### src/rtl/fib_seq_ctrl.sv
// fib_seq_ctrl: drives the ALU with two running terms, feeds the sum back,
// and emits one Fibonacci-style term per cycle on a registered stream.
module fib_seq_ctrl #(
  parameter int unsigned N_W = 6
) (
  input  logic           clk,
  input  logic           rst,
  input  logic           start,
  input  logic [31:0]    f0,
  input  logic [31:0]    f1,
  input  logic [N_W-1:0] n,
  output logic [31:0]    alu_a,
  output logic [31:0]    alu_b,
  output logic [4:0]     alu_op,
  input  logic [31:0]    alu_out,
  output logic [31:0]    fib_out,
  output logic           fib_valid,
  output logic           busy,
  output logic           done,
  output logic           ovf
);

  localparam int unsigned D_W  = 32;
  localparam int unsigned OP_W = 5;

  typedef enum logic [1:0] {
    S_IDLE = 2'd0,
    S_RUN  = 2'd1,
    S_DONE = 2'd2
  } state_t;

  state_t         r_state, w_state_nxt;
  logic [D_W-1:0] r_ra, w_ra_nxt;
  logic [D_W-1:0] r_rb, w_rb_nxt;
  logic           r_wa, w_wa_nxt;
  logic           r_wb, w_wb_nxt;
  logic [N_W-1:0] r_cnt, w_cnt_nxt;
  logic [D_W-1:0] r_fib_out, w_fib_out_nxt;
  logic           r_fib_valid, w_fib_valid_nxt;
  logic           r_done, w_done_nxt;
  logic           r_ovf, w_ovf_nxt;
  logic           r_busy, w_busy_nxt;

  // Next-state and next-output logic; busy lags the state by one cycle so a
  // new request is only taken once the previous run has fully drained.
  always_comb begin
    w_state_nxt     = r_state;
    w_ra_nxt        = r_ra;
    w_rb_nxt        = r_rb;
    w_wa_nxt        = r_wa;
    w_wb_nxt        = r_wb;
    w_cnt_nxt       = r_cnt;
    w_fib_out_nxt   = r_fib_out;
    w_fib_valid_nxt = 1'b0;
    w_done_nxt      = 1'b0;
    w_ovf_nxt       = r_ovf;
    w_busy_nxt      = (r_state != S_IDLE);

    case (r_state)
      S_IDLE: begin
        if (start && !r_busy) begin
          w_ra_nxt    = f0;
          w_rb_nxt    = f1;
          w_wa_nxt    = 1'b0;
          w_wb_nxt    = 1'b0;
          w_cnt_nxt   = n;
          w_ovf_nxt   = 1'b0;
          w_busy_nxt  = 1'b1;
          w_state_nxt = (n != '0) ? S_RUN : S_DONE;
        end
      end
      S_RUN: begin
        w_fib_out_nxt   = r_ra;
        w_fib_valid_nxt = 1'b1;
        w_ovf_nxt       = r_ovf | r_wa;
        w_ra_nxt        = r_rb;
        w_wa_nxt        = r_wb;
        w_rb_nxt        = alu_out;
        w_wb_nxt        = (alu_out < r_ra);
        w_cnt_nxt       = r_cnt - N_W'(1);
        if (r_cnt == N_W'(1)) begin
          w_state_nxt = S_DONE;
        end
      end
      S_DONE: begin
        w_done_nxt  = 1'b1;
        w_state_nxt = S_IDLE;
      end
      default: begin
        w_state_nxt = S_IDLE;
      end
    endcase
  end

  // State and datapath registers.
  always_ff @(posedge clk or posedge rst) begin
    if (rst) begin
      r_state     <= S_IDLE;
      r_ra        <= '0;
      r_rb        <= '0;
      r_wa        <= 1'b0;
      r_wb        <= 1'b0;
      r_cnt       <= '0;
      r_fib_out   <= '0;
      r_fib_valid <= 1'b0;
      r_done      <= 1'b0;
      r_ovf       <= 1'b0;
      r_busy      <= 1'b0;
    end else begin
      r_state     <= w_state_nxt;
      r_ra        <= w_ra_nxt;
      r_rb        <= w_rb_nxt;
      r_wa        <= w_wa_nxt;
      r_wb        <= w_wb_nxt;
      r_cnt       <= w_cnt_nxt;
      r_fib_out   <= w_fib_out_nxt;
      r_fib_valid <= w_fib_valid_nxt;
      r_done      <= w_done_nxt;
      r_ovf       <= w_ovf_nxt;
      r_busy      <= w_busy_nxt;
    end
  end

  assign alu_a     = r_ra;
  assign alu_b     = r_rb;
  assign alu_op    = OP_W'(0);
  assign fib_out   = r_fib_out;
  assign fib_valid = r_fib_valid;
  assign busy      = r_busy;
  assign done      = r_done;
  assign ovf       = r_ovf;

endmodule

### config.mk
export PLATFORM = asap7
export DESIGN_NAME = fib_seq_ctrl
export DESIGN_NICKNAME = d
export VERILOG_FILES = /design/src/rtl/fib_seq_ctrl.sv
export SDC_FILE = /design/constraint.sdc
export NUM_CORES = 1
export LEC_CHECK = 0
export BUFFER_PORTS_ARGS = -buffer_cell BUFx2_ASAP7_75t_R
export CORE_ASPECT_RATIO = 1.75
export CORE_MARGIN = 1
export CORE_UTILIZATION = 54
export CORNER = BC
export DETAILED_ROUTE_END_ITERATION = 8
export PLACE_DENSITY = 0.83
export RECOVER_POWER = 25
export REMOVE_ABC_BUFFERS = 1
export SYNTH_ARGS = -nofsm -noshare
export SYNTH_HDL_FRONTEND = slang
export SYNTH_SLANG_ARGS = --single-unit
export TNS_END_PERCENT = 100
### constraint.sdc
# times in ps, capacitances in fF
create_clock -name clk -period 290 [get_ports clk]
set_input_delay 58 -clock clk [delete_from_list [all_inputs] [get_ports clk]]
set_output_delay 58 -clock clk [all_outputs]
set_load 2 [all_outputs]
# Word-level counts from Yosys, hierarchy flattened

Cells that the tools add are included.

Register bits after elaboration: 110
Latch bits: 0
Bits in writable memories: 0
ROM bits: 0
Input port bits: 105
Output and inout bits: 105
Logic and storage cells: 45
Memories kept: 0

Add/subtract/negate cells: 1
$mul: 0
Div/mod/pow operators: 0
Magnitude comparators: 1
Equality and inequality tests: 5
Shift-type cells: 0
Muxes and demuxes: 18
Bitwise operators: 1
Reductions and logical operators: 8

Operator list:

| operator            | number |
|---|---|
| $pmux 32 s2         | 2 |
| $mux 32             | 2 |
| $lt 32x32->1        | 1 |
| $pmux 6 s2          | 1 |
| $eq 6x1->1 const B  | 1 |
| $mux 2              | 3 |
| $mux 6              | 1 |
| $pmux 1 s2          | 3 |
| $reduce_bool 6->1   | 1 |
| $sub 6x1->6 const B | 1 |
| $mux 1              | 5 |
| $ne 2x2->1 const B  | 2 |
| $pmux 2 s2          | 1 |
| $reduce_and 2->1    | 2 |
| $reduce_bool 2->1   | 2 |
| $eq 2x1->1 const B  | 1 |
| $eq 2x2->1 const B  | 1 |
| $logic_not 2->1     | 1 |
| $logic_and 1x1->1   | 1 |
| $logic_not 1->1     | 1 |
| $or 1x1->1          | 1 |

# Depth between registers and ports, before layout

Depth after elaboration: 4
Mapped depth: 8
Gate-level depth less buffers: 7

# Least setup slack after synthesis

No wires, ideal clock.

Kind: flip-flop to flip-flop
From: register r_state[0]
To: register r_ra[19], in the netlist alu_a[19]
Library setup time: 15.2 ps
Arrival: 177.2 ps
Data required time: 274.8 ps
Path slack: 97.6 ps
Stages on the path, launching flop included: 8
Path buffers: 3
Clock period less this slack: 192.4 ps
Path through: DFFASRHQNx1 INVx2 NAND2x1 BUFx3 BUFx3 BUFx2 OA211x2 AOI21x1

Word-level cells in the longest chain between the ends: 3

Ends and longest elaborated chain:

| element                                                          | line | RTL |
|---|---|---|
| start: declaration                                               | 32   | `state_t r_state, w_state_nxt;` |
| start signal: assignment                                         | 110  | `r_state <= w_state_nxt;` |
| $eq 2x1->1 or $logic_not 2->1 (tied branches)                    | 59   | `case (r_state)` |
| $reduce_bool 2->1 (no source line) or $ne 2x2->1 (tied branches) | n/a  |  |
| $reduce_and 2->1 (no source line)                                | n/a  |  |
| end signal: assignment                                           | 111  | `r_ra <= w_ra_nxt;` |
| end: declaration                                                 | 33   | `logic [D_W-1:0] r_ra, w_ra_nxt;` |

Parallel ways exist; a longest one is shown, timed or not.
A chain may end at the register's enable or synchronous reset.

# Worst setup path after layout

From: register r_state[1]
To: register r_rb[1], in the netlist alu_b[1]

Word-level cells in the longest chain between the ends: 3

Ends and longest elaborated chain:

| element                                                          | line | RTL |
|---|---|---|
| $eq 2x1->1 or $logic_not 2->1 (tied branches)                    | 59   |  |
| $reduce_bool 2->1 (no source line) or $ne 2x2->1 (tied branches) | n/a  |  |
| $reduce_and 2->1 (no source line)                                | n/a  |  |
| end signal: assignment                                           | 112  | `r_rb <= w_rb_nxt;` |
| end: declaration                                                 | 34   | `logic [D_W-1:0] r_rb, w_rb_nxt;` |

Parallel ways exist; a longest one is shown, timed or not.

==> results.cfg <==
[outcome]
status = complete, but fails checks
violations = max-capacitance violations, max-slew violations

[timing]
maxSlewViolCount = 111
hold_viol = 0
period_minus_slack_ps = 236
slew_headroom_pct = -19.3
worst-slew-pin-transition_ps = 382
finalCritPeriodShare_pct = 81.5
fmax_mhz = 4230
setup_viol = 0
finalClockSkew_ps = 3.97
timing.final.ws_setup_ps = 53.5
rsz0062_at_grt = no

[critical_path]
crit_arrival_ps = 274
r2r_cells = 6
critPathMaxFanout = 63
criticalPathCategory = reg -> reg
crit_required_ps = 327
end_kind = flop
critPathLaunchType = flop

[floorplanning]
die_height_um = 19.4
start_util_pct = 54.6
dieArea_um2 = 233
num_rows = 64
coreArea_um2 = 172
die_w_um = 12.0
io_pins = 210

[final_layout]
n_fill_cell = 982
area_delta_synth_final_pct = 24.0
drive_above_1_share_pct = 41.5
antenna_cells = 0
mostFrequentLayoutCell = BUFx2
post-route-cell-area_um2 = 116
most-common-layout-cells = BUFx2, DFFASRHQNx1, TIEHIx1
nNetsFinal = 1080

[clocking]
cts-buffers-inserted = 9
postCtsSetupBuffers = 0
clk_pin_slew_ps = 23
cts_hold_buf = 0
clock-sinks = 110
cts-root-buf = BUFx4
cts.path.max_buffers = 2
clock_latency_ps = 51
cts_tree = done
h-tree-depth = 3
cts_resized = 0

[global_routing]
grt_pass1_wl_mm = 3.48
grt_max_degree = 111
grt_usage_pct = 11.7
grt_overflow = 0
grt_pass1_vias = 7257

[yosys]
ys_warn_count = 1
synth_area_um2 = 93.8
synthArstFlopShare_pct = 100
synth_ff_type = DFFASRHQNx1
synth_top_area_share_pct = 44.5
syn_area_per_cell_um2 = 0.136
ys_seq_elements = 110
ys_types = 37
synth_area_leaders = DFFASRHQNx1, OA21x2, INVx1
synth_seq_area_share_pct = 44.5
syn_inst = 688
yosysTopAreaCell = DFFASRHQNx1

[placement]
port-buffer-count = 204
globalplace.congestion = 0.553
dp_worst_setup_slack_ps = 61.4
place_area_um2 = 115
dp.final_hpwl_mm = 1.60

[drt]
wl_per_cell_um = 1.99
ant_nets = 0
vias_per_cell = 6.80
drc = 0
wl_m4_um = 233
vias = 7535
dr.pass1.iters = 4
drtIter0Drc = 270
routed_wl_mm = 2.21
wl_m2_um = 671
m3_length_mm = 1.13

[power]
pwr_density_cell_nw_per_um2 = 34900
p_leak_uw = 0.0575
vdd_drop_max_uv = 15500

[min_path]
hold_class = in -> reg
worstHoldPathCells = 3

[job]
maxCapViolations = 1
-- stage by stage --
step	power [µW]	instances	TNS, ps	hold slack (ps)	util (%)
final	4060	1108	0	19.4	67.8
after detailed placement	3740	1092	0	39.0	66.8
after global placement	3720	1092	0	38.6	66.8
after global routing	4200	1108	0	16.6	67.8
after floorplan	3250	750	-33736	37.1	-
after CTS	4060	1108	0	18.0	67.8
-- where the power goes --
group | internal (µW) | switching [µW]
clock network | 142 | 185
logic | 1220 | 1220
registers | 1050 | 251
-- critical path: stages, from the launching register on --
cell and delay [ps]:
DFFASRHQNx1 49, BUFx6f 26, NAND2x2 21, BUFx6f 27, AND2x2 28, OR3x1 13
OA21x2 16
-- state kept, by name, indices dropped and copies added, names as in the netlist --
register,flops
alu_a,32
alu_b,32
busy,1
done,1
fib_out,32
fib_valid,1
ovf,1
r_cnt,6
r_state,2
r_wa,1
r_wb,1
-- cells by family (layout without fill, tap and decap cells) --
kind of cell | count (synthesis) | count (layout) | synth area share [%]
AO/OA/AOI/OAI | 219 | 219 | 25.5
XOR/XNOR | 19 | 19 | 3.25
adder cells (fa/ha/maj) | 1 | 1 | 0.140
buffers and inverters | 162 | 341 | 9.54
flip-flops | 110 | 110 | 44.5
other | 2 | 115 | 0.0933
AND/OR/NAND/NOR | 175 | 175 | 17.1
-- Yosys cell counts (2+ instances only) --
cell type	number
BUFx2	38
NOR2x1	5
OR5x1	2
OAI22x1	3
INVx1	110
NAND2x1	38
DFFASRHQNx1	110
AO22x1	6
XNOR2x2	9
AND3x1	43
AND4x1	2
AO221x1	6
OR4x1	4
AND2x2	37
AOI21x1	39
BUFx6f	3
OR3x1	35
BUFx3	10
AOI211x1	2
OR2x2	3
XOR2x2	10
AO21x1	42
OA211x2	41
OAI21x1	6
AOI22x1	4
OA21x2	69
-- area by class of cell --
| type | instances | area (µm²) | area share (%) |
|---|---|---|---|
| tap | 128 | 3.73 | 3.21 |
| clock inverter | 2 | 0.160 | 0.138 |
| inverter | 111 | 4.88 | 4.20 |
| clock buffer | 14 | 1.65 | 1.42 |
| sequential | 110 | 41.7 | 35.8 |
| multi-input combinational | 414 | 43.1 | 37.1 |
| timing repair buffer | 214 | 16.1 | 13.8 |
| tie | 115 | 5.03 | 4.32 |
-- metal layers --
metal / GRT usage [%] / share of wire [%] / vias up
M6: 0 / 0 / 0
M1: - / - / 2756
M3: 24.0 / 51 / 586
M5: 5.85 / 7.8 / 2
M7: 0 / 0 / -
M4: 3.53 / 11 / 158
M2: 23.8 / 30 / 4033
-- path summary, 6_finish.rpt --
check	start	to	slack, ps
max in group asynchronous	rst	alu_b[16]	115
worst min register to register	r_cnt[4]	r_cnt[4]	39
min in group asynchronous	rst	fib_out[4]	92
worst min-delay path	n[1]	r_cnt[1]	19
worst max-delay path	r_state[1]	alu_b[1]	54
worst max register to register	r_state[1]	alu_b[1]	54
Note: power is estimated with default switching activity, not from simulation.
